===== src/rtl/oled_frame_streamer_if.sv =====
// ---------------------------------------------------------------------------
// oled_frame_streamer_if
//
// Purpose: bundles the two buses the frame streamer talks to.
//   Display buffer read port : buf_addr, buf_rd_en (streamer -> buffer),
//                              buf_rdata (buffer -> streamer, valid one
//                              cycle after buf_rd_en).
//   SPI master byte port     : spi_data, spi_start, dc (streamer -> SPI),
//                              spi_done (SPI -> streamer).
//
// Handshake: spi_start is a one-cycle pulse that launches spi_data; the
// streamer holds spi_data and dc unchanged until the SPI master answers with
// a one-cycle spi_done, and only then may the next spi_start follow. Exactly
// one spi_done is expected per spi_start.
//
// Modports:
//   master - the frame streamer side
//   slave  - the buffer RAM / SPI master side (or a testbench model)
// ---------------------------------------------------------------------------
interface oled_frame_streamer_if;
    logic [9:0] buf_addr;
    logic       buf_rd_en;
    logic [7:0] buf_rdata;
    logic [7:0] spi_data;
    logic       spi_start;
    logic       spi_done;
    logic       dc;

    modport master (
        output buf_addr,
        output buf_rd_en,
        input  buf_rdata,
        output spi_data,
        output spi_start,
        input  spi_done,
        output dc
    );

    modport slave (
        input  buf_addr,
        input  buf_rd_en,
        output buf_rdata,
        input  spi_data,
        input  spi_start,
        output spi_done,
        input  dc
    );
endinterface


===== src/rtl/oled_frame_streamer.sv =====
// ---------------------------------------------------------------------------
// oled_frame_streamer
//
// Purpose: on a frame request, sends the SSD1331 column/row address window
// commands (dc=0) and then streams the 1-bpp display buffer as RGB565 pixel
// data (dc=1, high byte first), one byte per SPI start/done handshake.
//
// Ports:
//   clk, reset  - system clock, asynchronous active-high reset
//   init_done   - OLED init complete; frame requests are accepted only when high
//   frame_req   - one-cycle request for a full frame transfer
//   bus         - buffer read port + SPI byte port (see oled_frame_streamer_if)
//   frame_busy  - high from the accepted request until frame_done
//   frame_done  - one-cycle pulse after the last pixel byte completes
//   dbg_state   - current FSM state, for debug and assertion binding
// ---------------------------------------------------------------------------
module oled_frame_streamer #(
    parameter logic [15:0] FG_COLOR = 16'hFFFF,
    parameter logic [15:0] BG_COLOR = 16'h0000,
    parameter int          WIDTH    = 96,
    parameter int          HEIGHT   = 64
) (
    input  logic                         clk,
    input  logic                         reset,
    input  logic                         init_done,
    input  logic                         frame_req,
    oled_frame_streamer_if.master        bus,
    output logic                         frame_busy,
    output logic                         frame_done,
    output logic [3:0]                   dbg_state
);

    localparam logic [9:0] LAST_ADDR = 10'(WIDTH * HEIGHT / 8 - 1);
    localparam logic [2:0] LAST_CMD  = 3'd5;

    typedef enum logic [3:0] {
        S_IDLE,
        S_CMD_SEND,
        S_CMD_WAIT,
        S_FETCH,
        S_FETCH_WAIT,
        S_PIX_HI,
        S_PIX_HI_WAIT,
        S_PIX_LO,
        S_PIX_LO_WAIT,
        S_DONE
    } state_t;

    // Address window: full-screen column range then full-screen row range.
    function automatic logic [7:0] cmd_byte(input logic [2:0] idx);
        case (idx)
            3'd0:    return 8'h15;
            3'd1:    return 8'h00;
            3'd2:    return 8'(WIDTH - 1);
            3'd3:    return 8'h75;
            3'd4:    return 8'h00;
            3'd5:    return 8'(HEIGHT - 1);
            default: return 8'h00;
        endcase
    endfunction

    state_t      state_q,     state_d;
    logic [2:0]  cmd_idx_q,   cmd_idx_d;
    logic [2:0]  bit_idx_q,   bit_idx_d;
    logic [7:0]  pix_q,       pix_d;
    logic [9:0]  addr_q,      addr_d;
    logic [7:0]  spi_data_q,  spi_data_d;
    logic        spi_start_q, spi_start_d;
    logic        dc_q,        dc_d;
    logic        rd_en_q,     rd_en_d;
    logic        busy_q,      busy_d;
    logic        done_q,      done_d;
    logic [15:0] color;

    // Next-state logic.
    always_comb begin
        state_d   = state_q;
        cmd_idx_d = cmd_idx_q;
        bit_idx_d = bit_idx_q;
        pix_d     = pix_q;
        addr_d    = addr_q;

        case (state_q)
            S_IDLE: begin
                if (frame_req && init_done) begin
                    state_d   = S_CMD_SEND;
                    cmd_idx_d = 3'd0;
                    bit_idx_d = 3'd0;
                    addr_d    = 10'd0;
                end
            end
            S_CMD_SEND: state_d = S_CMD_WAIT;
            S_CMD_WAIT: begin
                if (bus.spi_done) begin
                    if (cmd_idx_q == LAST_CMD) begin
                        state_d = S_FETCH;
                    end else begin
                        cmd_idx_d = cmd_idx_q + 3'd1;
                        state_d   = S_CMD_SEND;
                    end
                end
            end
            S_FETCH: state_d = S_FETCH_WAIT;
            S_FETCH_WAIT: begin
                // buf_rdata belongs to the read issued in S_FETCH.
                pix_d     = bus.buf_rdata;
                bit_idx_d = 3'd0;
                state_d   = S_PIX_HI;
            end
            S_PIX_HI: state_d = S_PIX_HI_WAIT;
            S_PIX_HI_WAIT: begin
                if (bus.spi_done) state_d = S_PIX_LO;
            end
            S_PIX_LO: state_d = S_PIX_LO_WAIT;
            S_PIX_LO_WAIT: begin
                if (bus.spi_done) begin
                    if (bit_idx_q != 3'd7) begin
                        // LSB is the leftmost pixel, so shift right to advance.
                        bit_idx_d = bit_idx_q + 3'd1;
                        pix_d     = {1'b0, pix_q[7:1]};
                        state_d   = S_PIX_HI;
                    end else if (addr_q != LAST_ADDR) begin
                        addr_d  = addr_q + 10'd1;
                        state_d = S_FETCH;
                    end else begin
                        state_d = S_DONE;
                    end
                end
            end
            S_DONE:  state_d = S_IDLE;
            default: state_d = S_IDLE;
        endcase
    end

    // Output logic, decoded from the next state so every output is a flop
    // that lines up with the state it belongs to.
    always_comb begin
        color       = pix_d[0] ? FG_COLOR : BG_COLOR;
        spi_start_d = (state_d == S_CMD_SEND) || (state_d == S_PIX_HI) ||
                      (state_d == S_PIX_LO);
        spi_data_d  = spi_data_q;
        case (state_d)
            S_CMD_SEND: spi_data_d = cmd_byte(cmd_idx_d);
            S_PIX_HI:   spi_data_d = color[15:8];
            S_PIX_LO:   spi_data_d = color[7:0];
            default:    spi_data_d = spi_data_q;
        endcase
        // dc rises when the first fetch starts (after the last command's
        // done) and falls in DONE, so it never moves under a byte in flight.
        dc_d    = (state_d == S_FETCH)    || (state_d == S_FETCH_WAIT) ||
                  (state_d == S_PIX_HI)   || (state_d == S_PIX_HI_WAIT) ||
                  (state_d == S_PIX_LO)   || (state_d == S_PIX_LO_WAIT);
        rd_en_d = (state_d == S_FETCH);
        busy_d  = (state_d != S_IDLE) && (state_d != S_DONE);
        done_d  = (state_d == S_DONE);
    end

    always_ff @(posedge clk or posedge reset) begin
        if (reset) begin
            state_q     <= S_IDLE;
            cmd_idx_q   <= 3'd0;
            bit_idx_q   <= 3'd0;
            pix_q       <= 8'h00;
            addr_q      <= 10'd0;
            spi_data_q  <= 8'h00;
            spi_start_q <= 1'b0;
            dc_q        <= 1'b0;
            rd_en_q     <= 1'b0;
            busy_q      <= 1'b0;
            done_q      <= 1'b0;
        end else begin
            state_q     <= state_d;
            cmd_idx_q   <= cmd_idx_d;
            bit_idx_q   <= bit_idx_d;
            pix_q       <= pix_d;
            addr_q      <= addr_d;
            spi_data_q  <= spi_data_d;
            spi_start_q <= spi_start_d;
            dc_q        <= dc_d;
            rd_en_q     <= rd_en_d;
            busy_q      <= busy_d;
            done_q      <= done_d;
        end
    end

    assign bus.buf_addr  = addr_q;
    assign bus.buf_rd_en = rd_en_q;
    assign bus.spi_data  = spi_data_q;
    assign bus.spi_start = spi_start_q;
    assign bus.dc        = dc_q;
    assign frame_busy    = busy_q;
    assign frame_done    = done_q;
    assign dbg_state     = state_q;

endmodule


===== src/flat_wrapper.sv =====
// flat-port wrapper written by rule: the top's interface ports become plain ports
module oled_frame_streamer_flat 
#(
    parameter logic [15:0] FG_COLOR = 16'hFFFF,
    parameter logic [15:0] BG_COLOR = 16'h0000,
    parameter int          WIDTH    = 96,
    parameter int          HEIGHT   = 64
)
  (clk, reset, init_done, frame_req, frame_busy, frame_done, dbg_state, bus_buf_addr, bus_buf_rd_en, bus_buf_rdata, bus_spi_data, bus_spi_start, bus_spi_done, bus_dc);
  oled_frame_streamer_if bus_i ();
  input  logic clk;
  input  logic reset;
  input  logic init_done;
  input  logic frame_req;
  output logic frame_busy;
  output logic frame_done;
  output logic [3:0] dbg_state;
  output wire logic [$bits(bus_i.buf_addr)-1:0] bus_buf_addr;
  output wire logic [$bits(bus_i.buf_rd_en)-1:0] bus_buf_rd_en;
  input wire logic [$bits(bus_i.buf_rdata)-1:0] bus_buf_rdata;
  output wire logic [$bits(bus_i.spi_data)-1:0] bus_spi_data;
  output wire logic [$bits(bus_i.spi_start)-1:0] bus_spi_start;
  input wire logic [$bits(bus_i.spi_done)-1:0] bus_spi_done;
  output wire logic [$bits(bus_i.dc)-1:0] bus_dc;
  assign bus_buf_addr = bus_i.buf_addr;
  assign bus_buf_rd_en = bus_i.buf_rd_en;
  assign bus_i.buf_rdata = bus_buf_rdata;
  assign bus_spi_data = bus_i.spi_data;
  assign bus_spi_start = bus_i.spi_start;
  assign bus_i.spi_done = bus_spi_done;
  assign bus_dc = bus_i.dc;
  oled_frame_streamer #(.FG_COLOR(FG_COLOR), .BG_COLOR(BG_COLOR), .WIDTH(WIDTH), .HEIGHT(HEIGHT)) u_core (.clk(clk), .reset(reset), .init_done(init_done), .frame_req(frame_req), .bus(bus_i), .frame_busy(frame_busy), .frame_done(frame_done), .dbg_state(dbg_state));
endmodule

===== config.mk =====
export PLATFORM = ihp-sg13g2
export DESIGN_NAME = oled_frame_streamer_flat
export DESIGN_NICKNAME = d
export VERILOG_FILES = /design/src/rtl/oled_frame_streamer_if.sv /design/src/rtl/oled_frame_streamer.sv /design/src/flat_wrapper.sv
export SDC_FILE = /design/constraint.sdc
export NUM_CORES = 1
export LEC_CHECK = 0
export CORE_MARGIN = 20
export CORE_UTILIZATION = 30
export DETAILED_ROUTE_END_ITERATION = 8
export DONT_BUFFER_PORTS = 1
export GPL_TIMING_DRIVEN = 0
export SETUP_SLACK_MARGIN = 0.3
export SLEW_MARGIN = 20
export SYNTH_ARGS = -nofsm -noshare
export SYNTH_HDL_FRONTEND = slang
export SYNTH_SLANG_ARGS = --single-unit

===== constraint.sdc =====
create_clock -name clk -period 3.1 [get_ports clk]
set_clock_uncertainty 0.15 [all_clocks]
set_input_delay 0.31 -clock clk [delete_from_list [all_inputs] [get_ports clk]]
set_output_delay 0.31 -clock clk [all_outputs]
set_load 0.01 [all_outputs]

Word-level counts from Yosys, hierarchy flattened
Index checks and enable logic that the tools add are counted.

word-level totals
  flip-flop bits (word level) = 41
  logic and storage cells = 89

operators by class
  $add $sub $neg = 3
  reduce and logical (&&, ||, !) cells = 19
  equal/unequal tests = 28
  mux-type cells = 27

operators with widths
  cell                   number
  $mux 10                4
  $pmux 4 s9             1
  $eq 4x3->1 const B     8
  $pmux 7 s4             1
  $mux 4                 6
  $pmux 8 s3             1
  $pmux 10 s2            1
  $mux 3                 6
  $mux 16                1
  $mux 8                 2
  $pmux 8 s2             1
  $eq 4x2->1 const B     3
  $eq 4x4->1 const B     3
  $add 10x1->10 const B  1
  $ne 10x10->1 const B   1
  $pmux 3 s3             1
  $eq 4x1->1 const B     2
  $logic_or 1x1->1       7
  $add 3x1->3 const B    2
  $eq 3x2->1 const B     2
  $eq 3x3->1 const B     2
  $ne 2x1->1 const B     3
  $pmux 3 s2             1
  $reduce_bool 3->1      2
  other kinds (12)       15

Depth between registers and ports, before layout
Gate-level depths: netlist (run 1).

  depth after elaboration = 11
  mapped depth = 9
  gate-level depth less buffers = 7

Least setup slack after synthesis (run 1)
No wires, ideal clock.

  path kind = register -> register
  start point = register u_core.state_q[2] (netlist: u_core.dbg_state[2])
  end point = register u_core.spi_data_q[5] (netlist: u_core.bus.spi_data[5])
  library setup time = 0.121 ns
  setup slack = 1.637 ns
  buffers on the path = 2
  clock period less this slack = 1.463 ns
  stages on the path, launching flop included = 10
  arrival = 1.192 ns
  cells stage by stage = dfrbpq_1 buf_16 nand2b_2 nor2_2 a221oi_1 nand3_1 or2_1 buf_4 nand3b_1 nand3_1

on the way
  cells in the longest elaborated chain, start to end = 5
  elaborated cells on any way between the ends = 27
  classes of those cells = eq/ne: 14; mux: 10; reduce/logical: 3

RTL lines
  element                                               line                        text
  start, declared                                       oled_frame_streamer.sv:62   state_t state_q, state_d;
  start signal, assigned                                oled_frame_streamer.sv:172  state_q <= state_d;
  $eq 4x2->1 / $logic_not 4->1 (equally long branches)  oled_frame_streamer.sv:83   case (state_q)
  $pmux 3 s2                                            oled_frame_streamer.sv:83
  $eq 3x3->1, or another cell as far along              oled_frame_streamer.sv:51   case (idx)
  $pmux 7 s4                                            oled_frame_streamer.sv:51
  $pmux 8 s3                                            oled_frame_streamer.sv:142  case (state_d)
  end signal, assigned                                  oled_frame_streamer.sv:177  spi_data_q <= spi_data_d;
  end, declared                                         oled_frame_streamer.sv:67   logic [7:0] spi_data_q, spi_data_d;

Parallel ways exist; a longest one is shown, timed or not.
A chain may end at the register's enable or synchronous reset.

Worst setup path in the final report (run 1)
Same ends and word-level chain as after synthesis.

==> out/metrics.csv, run 1 <==
stage;metric;value;unit
timing;max-fanout violation count;0;
setup_path;Critical Path RT;3060;ps
cells_and_area;multi-input logic area;1611;um^2
timing;Peak Freq;0.5325;GHz
cells_and_area;share of layout cells above drive strength 1;0.1245;
logic_synthesis;Ys Warns;1;
floorplan;num rows;28;
clock_tree;CTS Buf Count;9;
clock_tree;clk sinks;38;
logic_synthesis;predominant post-synthesis flop cell;dfrbpq_1;
setup_path;CP max FO;8;
detailed_routing;Final ANT Viol Nets;0;
clock_tree;CTS clock-pin slew for the worst setup and hold paths;40;ps
detailed_routing;Metal4 WL;70;um
clock_tree;post-CTS resize count;0;
setup_path;slowest stage delay, CP;260;ps
timing;Setup Viol. Count Final;0;
detailed_routing;initial DRC count;53;
min_path;worst min path class;input port to flip-flop;
setup_path;CP max-delay cell;dfrbpq_1;
detailed_routing;DRC viols;0;
logic_synthesis;Syn Inst Count;217;
placed_design;DP Wirelength;5.039;mm
grt;GRT Total Usage;0.04024;
power;Pleak;499.3;nW
timing;TNS Setup;0;ps
cells_and_area;nets;254;
clock_tree;CTS tree;built;
setup_path;Critical Path Sink Type;flip-flop;
floorplan;die area;22610;um^2
clock_tree;Post-CTS Hold Fix Bufs;0;
placed_design;placed cells;230;
logic_synthesis;#FFs+latches synth;38;
detailed_routing;via count of the routed design;1519;
detailed_routing;via-per-instance ratio;6.303;
floorplan;Taps Inserted;0;
logic_synthesis;Synthesized Nets;230;
run_status;status;finished, final reports clean;
setup_path;CP arrival;1830;ps
detailed_routing;Total Wirelength;6.370;mm
placed_design;GP Congestion;0.5070;
grt;largest net degree at the start of global routing;10;
min_path;Worst Hold Endpoint;u_core.pix_q[7];
timing;Slew @ Worst Pin;273.7;ps
grt;vias in the first global route;1575;
setup_path;worst r2r src;u_core.dbg_state[2];
cells_and_area;Fill cells;764;
setup_path;worst r2r path cells;10;
grt;antenna violations before repair;0;
floorplan;Top Ports;40;
cells_and_area;number of inserted diodes;0;
cells_and_area;Synth-to-Final Area Change;6.455;%
floorplan;chip width;150.4;um
setup_path;r2r endpoint;u_core.bus.spi_data[5];
power;PD cells;423.2;nW/um^2
timing;unrepaired setup endpoints after global routing;no;
clock_tree;root buffer cell;buf_4;
floorplan;core box area;11630;um^2
setup_path;most used cell, CP;nand3_1;
clock_tree;H-tree lvl count;3;
timing;max-slew violation count;0;
clock_tree;Setup Buffers After CTS;0;
detailed_routing;per-cell routed wire length;26.43;um
timing;fin crit share;0.6058;
detailed_routing;DRT Pass-1 Iters;4;
setup_path;critical path class;flip-flop to flip-flop;
logic_synthesis;Mapped Area;3654;um^2
cells_and_area;final cell count without fillers;241;
timing;clock period minus worst slack;1878;ps
cells_and_area;Reg area;1862;um^2
detailed_routing;highest routed metal layer;Metal4;
setup_path;cell chain of the critical path;buf_16 -> buf_1 -> nand2b_2 -> nor2_2 -> a221oi_1 -> nand3_1 -> or2_1 -> buf_4 -> nand3b_1 -> nand3_1;
floorplan;chip height;150.4;um
job;max cap viols;0;
grt;first-pass GRT wire length;9.741;mm
grt;grt total ovfl;0;
timing;Final Hold Fails;0;
placed_design;IO Port Bufs;0;
clock_tree;clock buffer depth;2;
floorplan;Initial Utilization;0.3141;
min_path;hold path cells;2;
power;Peak supply drop;4.140;mV
logic_synthesis;synth unique cells;36;
logic_synthesis;Seq/Total Area, Yosys;0.5095;
timing;Rel. slew slack;0.8908;
min_path;hold wc startpoint;bus_buf_rdata[7];
detailed_routing;Metal3 wire len;3.237;mm
logic_synthesis;Avg Cell Area, Syn;16.84;um^2
detailed_routing;Metal2 WL;3.063;mm
setup_path;CP Launch Type;flip-flop;
setup_path;flop2flop setup slack;1220;ps
clock_tree;worst skew pair latency;230;ps
-- registers in the layout, summed over array words and instances (netlist names) --
name                  cells
u_core.bit_idx_q          3
u_core.frame_busy         1
u_core.bus.spi_data       5
u_core.frame_done         1
u_core.pix_q              8
u_core.bus.dc             1
u_core.bus.buf_addr      10
u_core.dbg_state          4
u_core.cmd_idx_q          3
u_core.bus.buf_rd_en      1
u_core.bus.spi_start      1
-- kinds of logic after synthesis --
| group | synth area share |
|---|---|
| AND/OR/NAND/NOR | 0.2761 |
| flip-flops | 0.5095 |
| AO/OA/AOI/OAI | 0.1012 |
| buffers and inverters | 0.04966 |
| XOR/XNOR | 0.04370 |
| multiplexers | 0.01986 |
-- through the flow --
stage	total power, W	hold WS (ps)	setup slack (ps)	util	instance area, um^2
final	0.001646	24.97	1222	0.3344	3890
after floorplan	0.001328	117.0	1637	-	3654
after global routing	0.001743	11.09	1072	0.3344	3890
after CTS	0.001666	11.30	1181	0.3344	3890
after global placement	0.001427	128.7	1378	0.3141	3654
after detailed placement	0.001448	130.2	1204	0.3222	3749
-- where the power goes --
part / internal, W / total [W] / switching [W]
sequential: 0.000864 / 0.000941 / 0.0000768
combinational: 0.000226 / 0.000491 / 0.000265
clock: 0.000108 / 0.000214 / 0.000105
-- layout by cell type (no fill, tap or decap), drive strengths merged --
cell type  instances
nand2             32
a21oi              7
nor3               5
mux2               4
and3               1
o21ai             14
xnor2              5
nor2b              6
nand2b             7
or3                3
nand3b             4
nand4              5
inv               13
and2               3
a22oi              9
a21o               3
nor2              21
xor2               6
a221oi             2
dfrbpq            38
or2                5
buf               30
nand3             16
nor4               2
-- cells in the mapped netlist (5+ instances only) --
cell / count / area share
dfrbpq_1: 38 / 0.51
nand2_1: 30 / 0.060
nor2_1: 17 / 0.034
nand3_1: 16 / 0.040
o21ai_1: 14 / 0.035
inv_1: 11 / 0.016
a22oi_1: 9 / 0.027
nand2b_1: 6 / 0.015
xor2_1: 6 / 0.024
a21oi_1: 5 / 0.012
nand4_1: 5 / 0.015
xnor2_1: 5 / 0.020
-- critical path: cells and delay by family (launching register included) --
family / cells / cell delay [ps]
AND/OR/NAND/NOR: 6 / 740
AO/OA/AOI/OAI: 1 / 260
buffers and inverters: 3 / 350
flip-flops: 1 / 260
-- how the worst max path moves through the flow --
stage	slack, ps	end	from
2_1_floorplan	1640	u_core.bus.spi_data[5]	u_core.dbg_state[2]
5_1_grt	1070	u_core.bus.spi_data[5]	u_core.dbg_state[2]
4_1_cts	1180	u_core.bus.spi_data[5]	u_core.dbg_state[2]
6_report	1220	u_core.bus.spi_data[5]	u_core.dbg_state[2]
3_5_place_dp	1200	u_core.bus.spi_data[3]	u_core.dbg_state[2]
3_3_place_gp	1380	u_core.bus.spi_data[5]	u_core.dbg_state[2]
-- area by class of cell --
class,instances,share of cell area
buffer,8,0.03125
clock buffer,9,0.03358
clock inverter,2,0.002799
inverter,11,0.01539
multi-input combinational,160,0.4142
sequential,38,0.4785
timing repair buffer,13,0.02425
-- routing by layer --
layer   vias to the layer above  global-route usage
Metal1                      820                   -
Metal2                      680             0.08899
Metal3                       19             0.07338
Metal4                        0                   0
Metal5                        -                   0
(Power assumes the default switching activity.)
==> run 2, diff against run 1 <==
==> constraint.sdc (replaced) <==
create_clock -name clk -period 1.8 [get_ports clk]
set_clock_uncertainty 0.15 [all_clocks]
set_input_delay 0.18 -clock clk [delete_from_list [all_inputs] [get_ports clk]]
set_output_delay 0.18 -clock clk [all_outputs]
set_load 0.01 [all_outputs]
==> out/metrics.csv, run 2 (synthesis gave the netlist of run 1 again) <==
stage;metric;value;unit
timing;Slew @ Worst Pin;239.7;ps
setup_path;most used cell, CP;buf_8;
setup_path;Critical path destination;u_core.bus.spi_data[5];
setup_path;CP bufs+invs;5;
cells_and_area;max reg flops;10;
setup_path;CP Launch Type;flip-flop;
power;Design Power;0.003304;W
cells_and_area;share of layout cells above drive strength 1;0.2664;
timing;unrepaired setup endpoints after global routing;yes;
detailed_routing;per-cell routed wire length;26.26;um
cells_and_area;Finished Core Util;0.3947;
clock_tree;clock buffer depth;2;
timing;clock period minus worst slack;1569;ps
floorplan;core box area;11630;um^2
timing;post-route setup slack;230.9;ps
run_status;status;finished, final reports clean;
setup_path;worst r2r path cells;12;
detailed_routing;via count of the routed design;1765;
setup_path;slowest stage delay, CP;210;ps
setup_path;CP max-delay cell;dfrbpq_2;
floorplan;chip width;150.4;um
grt;first-pass GRT wire length;10.93;mm
clock_tree;CTS clock-pin slew for the worst setup and hold paths;40;ps
setup_path;cell chain of the critical path;buf_8 -> buf_16 -> buf_8 -> nor2_2 -> nand4_1 -> buf_2 -> nor2_2 -> a21o_2 -> or2_1 -> buf_8 -> nand3b_1 -> nand3_1;
setup_path;r2r endpoint;u_core.bus.spi_data[5];
detailed_routing;DRT Pass-1 Iters;4;
timing;Rel. slew slack;0.9044;
setup_path;Critical Path RT;1750;ps
setup_path;Critical Path Sink Type;flip-flop;
clock_tree;H-tree lvl count;3;
timing;fin crit share;0.8717;
detailed_routing;Total Wirelength;7.588;mm
clock_tree;clk sinks;38;
detailed_routing;via-per-instance ratio;6.107;
placed_design;IO Port Bufs;0;
clock_tree;worst skew pair latency;230;ps
cells_and_area;number of inserted diodes;0;
cells_and_area;nets;302;
min_path;hold wc startpoint;init_done;
detailed_routing;initial DRC count;86;
detailed_routing;Metal3 wire len;3.425;mm
cells_and_area;leading cell type in the layout, fill and taps excluded;buf_1;
floorplan;Taps Inserted;0;
grt;vias in the first global route;1722;
setup_path;worst r2r src;u_core.dbg_state[0];
detailed_routing;DRC viols;0;
setup_path;critical path depth;12;
power;Peak supply drop;6.415;mV
setup_path;critical path class;flip-flop to flip-flop;
cells_and_area;Fill cells;735;
setup_path;flop2flop setup slack;230;ps
clock_tree;root buffer cell;buf_4;
setup_path;Crit path max-delay family;simple AND/OR/NAND/NOR gates;
power;PD cells;719.4;nW/um^2
floorplan;num rows;28;
power;Pleak;466.7;nW
floorplan;die area;22610;um^2
grt;GRT Total Usage;0.04480;
floorplan;chip height;150.4;um
grt;antenna violations before repair;0;
timing;Setup Viol. Count Final;0;
min_path;worst min path class;input port to flip-flop;
clock_tree;CTS Buf Count;9;
setup_path;CP arrival;1520;ps
timing;Final Hold Fails;0;
floorplan;Initial Utilization;0.3141;
clock_tree;CTS tree;built;
placed_design;Place WS;-96.09;ps
detailed_routing;Metal4 WL;161;um
cells_and_area;most frequent cells in the layout;36 x buf_1, 28 x dfrbpq_1, 22 x nand2_1, 16 x nand3_1, 16 x nor2_1;
detailed_routing;Final ANT Viol Nets;0;
timing;Peak Freq;0.6373;GHz
grt;grt total ovfl;0;
timing;max-slew violation count;0;
floorplan;Top Ports;40;
timing;max-fanout violation count;0;
placed_design;DP Wirelength;5.039;mm
grt;largest net degree at the start of global routing;10;
setup_path;CP max FO;8;
job;max cap viols;0;
placed_design;GP Congestion;0.5070;
setup_path;Setup crit start;u_core.dbg_state[0];
timing;worst hold slack;51.11;ps
detailed_routing;Metal2 WL;4.000;mm
cells_and_area;Synth-to-Final Area Change;25.67;%
[run 2: routing by layer]
layer | vias to the layer above | share of wire | GRT usage
Metal5 | - | 0 | 0
Metal4 | 0 | 0.021 | 0
Metal3 | 43 | 0.45 | 0.07624
Metal2 | 804 | 0.53 | 0.1062
Metal1 | 918 | - | -
[run 2: worst min-delay path: cells and delay by family]
family	cells	cell delay, ps
and+or+nand+nor	3	180
[run 2: cell type report]
| cell class | instances | area (um^2) | area share |
|---|---|---|---|
| flip-flops and latches | 38 | 1880 | 0.4093 |
| clock inverters | 2 | 10.89 | 0.002371 |
| inverters | 11 | 72.58 | 0.01580 |
| plain buffers | 8 | 147.0 | 0.03200 |
| multi-input cells | 160 | 1671 | 0.3639 |
| clock buffers | 9 | 130.6 | 0.02845 |
| repair buffers | 61 | 680.4 | 0.1482 |
[run 2: worst min-delay path by stage]
| stage | endpoint | slack [ps] | depth (start not counted) |
|---|---|---|---|
| after floorplan | u_core.pix_q[1] | 120 | 2 |
| after global placement | u_core.pix_q[5] | 130 | 2 |
| after detailed placement | u_core.pix_q[4] | 130 | 2 |
| after CTS | u_core.bus.buf_addr[1] | 50 | 3 |
| after global routing | u_core.bus.buf_addr[1] | 70 | 3 |
| final | u_core.bus.buf_addr[1] | 50 | 3 |
[run 2: timing repair]
action                                  4_1_cts  5_1_grt
endpoints found under the hold margin         9        0
setup buffers                                24       15
hold buffers                                  9        0
pin swaps                                    15       23
gates resized for setup                      35       23
endpoints found under the setup margin       26       22
[run 2: power breakdown]
group | internal [W] | switching [W]
combinational | 0.000689 | 0.000610
clock | 0.000186 | 0.000182
sequential | 0.00150 | 0.000140
total | 0.00237 | 0.000931
[run 2: stage by stage]
step,TNS (ps),cell area [um^2],cells
6_report,0,4592,289
5_1_grt,0,4592,289
4_1_cts,0,4355,274
3_5_place_dp,-384.1,3749,230
3_3_place_gp,0,3654,217
2_1_floorplan,0,3654,217
==> run 3, diff against run 2 <==
--- a/config.mk
+++ b/config.mk
@@ -7,6 +7,7 @@
 export LEC_CHECK = 0
 export CORE_MARGIN = 20
 export CORE_UTILIZATION = 30
+export CTS_CLUSTER_SIZE = 5
 export DETAILED_ROUTE_END_ITERATION = 8
 export DONT_BUFFER_PORTS = 1
 export GPL_TIMING_DRIVEN = 0
==> constraint.sdc (replaced) <==
create_clock -name clk -period 1.34 [get_ports clk]
set_clock_uncertainty 0.15 [all_clocks]
set_input_delay 0.134 -clock clk [delete_from_list [all_inputs] [get_ports clk]]
set_output_delay 0.134 -clock clk [all_outputs]
set_load 0.01 [all_outputs]
==> out/metrics.csv, run 3 (synthesis gave the netlist of run 1 again) <==
stage;metric;value;unit
cells_and_area;most frequent cells in the layout;55 x buf_1, 23 x dfrbpq_1, 21 x buf_2, 20 x nand2_2, 16 x nand3_1;
floorplan;chip height;150.4;um
setup_path;CP bufs+invs;4;
timing;Peak Freq;0.6497;GHz
grt;vias in the first global route;1856;
cells_and_area;share of layout cells above drive strength 1;0.3662;
grt;GRT Total Usage;0.05062;
floorplan;Taps Inserted;0;
detailed_routing;DRC viols;0;
timing;Slew @ Worst Pin;234.0;ps
timing;post-route setup slack;-199.2;ps
grt;antenna violations before repair;0;
timing;clock period minus worst slack;1539;ps
cells_and_area;Synth-to-Final Area Change;41.36;%
setup_path;Critical Path Sink Type;flip-flop;
setup_path;slowest stage delay, CP;240;ps
setup_path;critical path class;flip-flop to flip-flop;
setup_path;cell chain of the critical path;buf_8 -> buf_1 -> and2_1 -> a22oi_1 -> a21oi_2 -> nand3_1 -> buf_1 -> buf_1 -> nor3_2 -> a21oi_2 -> o21ai_1;
setup_path;CP arrival;1490;ps
setup_path;CP Launch Type;flip-flop;
detailed_routing;Final ANT Viol Nets;0;
cells_and_area;final cell count without fillers;325;
placed_design;GP Congestion;0.4810;
placed_design;IO Port Bufs;0;
grt;largest net degree at the start of global routing;10;
timing;max-fanout violation count;0;
cells_and_area;Fill cells;700;
floorplan;num rows;28;
clock_tree;CTS tree;built;
power;PD cells;955.6;nW/um^2
timing;fin crit share;1.149;
timing;max-slew violation count;0;
clock_tree;worst skew pair latency;230;ps
detailed_routing;via-per-instance ratio;6.009;
power;Pleak;443.9;nW
clock_tree;clock buffer depth;2;
timing;Final Hold Fails;0;
run_status;violated checks;setup timing;
cells_and_area;number of inserted diodes;0;
clock_tree;root buffer cell;buf_4;
setup_path;flop2flop setup slack;-200;ps
cells_and_area;Finished Core Util;0.4440;
setup_path;CP max FO;4;
timing;unrepaired setup endpoints after global routing;yes;
setup_path;most used cell, CP;buf_1;
detailed_routing;initial DRC count;104;
job;max cap viols;0;
cells_and_area;leading cell type in the layout, fill and taps excluded;buf_1;
floorplan;core box area;11630;um^2
cells_and_area;Design Area, Final;5166;um^2
placed_design;DP Wirelength;5.376;mm
floorplan;Top Ports;40;
clock_tree;H-tree lvl count;3;
timing;Rel. slew slack;0.9067;
detailed_routing;DRT Pass-1 Iters;4;
setup_path;Crit path max-delay family;buffers and inverters;
floorplan;chip width;150.4;um
grt;first-pass GRT wire length;12.48;mm
power;Peak supply drop;10.64;mV
cells_and_area;max reg flops;10;
floorplan;Initial Utilization;0.3141;
placed_design;Place WS;-376.6;ps
detailed_routing;Total Wirelength;8.656;mm
min_path;worst min path class;input port to flip-flop;
setup_path;CP max-delay cell;dfrbpq_2;
placed_design;placed cells;230;
setup_path;Critical Path RT;1290;ps
detailed_routing;per-cell routed wire length;26.63;um
clock_tree;CTS clock-pin slew for the worst setup and hold paths;40;ps
timing;worst hold slack;29.92;ps
clock_tree;CTS Buf Count;9;
cells_and_area;nets;333;
clock_tree;clk sinks;38;
placed_design;Placed Area;3816;um^2
timing;Setup Viol. Count Final;27;
detailed_routing;via count of the routed design;1953;
grt;grt total ovfl;0;
floorplan;die area;22610;um^2
run_status;status;finished with violations;
run 3: cell count changes in the layout (fill, tap and decap cells not counted), sizes merged:
cell / change
dlygate4sd3: -1
buf: +37
run 3: layer usage:
metal,wire length [um],up-vias,GRT usage
Metal1,-,989,-
Metal2,4876,905,0.1366
Metal3,3439,59,0.07338
Metal4,339,0,0
Metal5,0,-,0
run 3: through the flow:
step | TNS (ps) | power (W)
5_1_grt | -5434 | 0.005177
3_5_place_dp | -5423 | 0.003415
3_3_place_gp | -2137 | 0.003367
4_1_cts | -1338 | 0.004627
6_report | -2816 | 0.004936
2_1_floorplan | -236.1 | 0.003133
run 3: final cells by class:
class                      count  area, um^2  share of cell area
timing repair buffer          92        1132              0.2192
inverter                      11       79.83             0.01545
clock inverter                 2       10.89            0.002107
buffer                         8       147.0             0.02845
multi-input combinational    160        1740              0.3368
clock buffer                  14       166.9             0.03231
sequential                    38        1889              0.3656
run 3: power breakdown:
part           switching, W  internal (W)  total (W)
clock              0.000285      0.000293   0.000578
sequential         0.000197       0.00201    0.00221
combinational      0.000918       0.00123    0.00215
run 3: timing repair:
action | 4_1_cts | 5_1_grt
setup buffers | 53 | 18
setup endpoints to repair | 38 | 38
hold buffers | 8 | 0
gates resized for setup | 62 | 29
hold endpoints to repair | 8 | 0
pin swaps | 32 | 17
run 3: worst paths after layout:
| path | from | end | cells after the start |
|---|---|---|---|
| max | u_core.dbg_state[1] | u_core.bus.spi_data[6] | 11 |
| min | bus_spi_done | u_core.bit_idx_q[1] | 4 |
| max reg2reg | u_core.dbg_state[1] | u_core.bus.spi_data[6] | 11 |
| min reg2reg | u_core.pix_q[3] | u_core.pix_q[3] | 2 |
| max in group asynchronous | reset | u_core.bit_idx_q[2] | 3 |
| min in group asynchronous | reset | u_core.bus.buf_addr[9] | 2 |
run 3: worst reg2reg max path, delay by kind of cell, from the launching register on:
kind / cells / stage delay (ps)
buffers and inverters: 4 / 370
AND/OR/NAND/NOR: 3 / 340
AO/OA/AOI/OAI: 4 / 330
flip-flops: 1 / 240
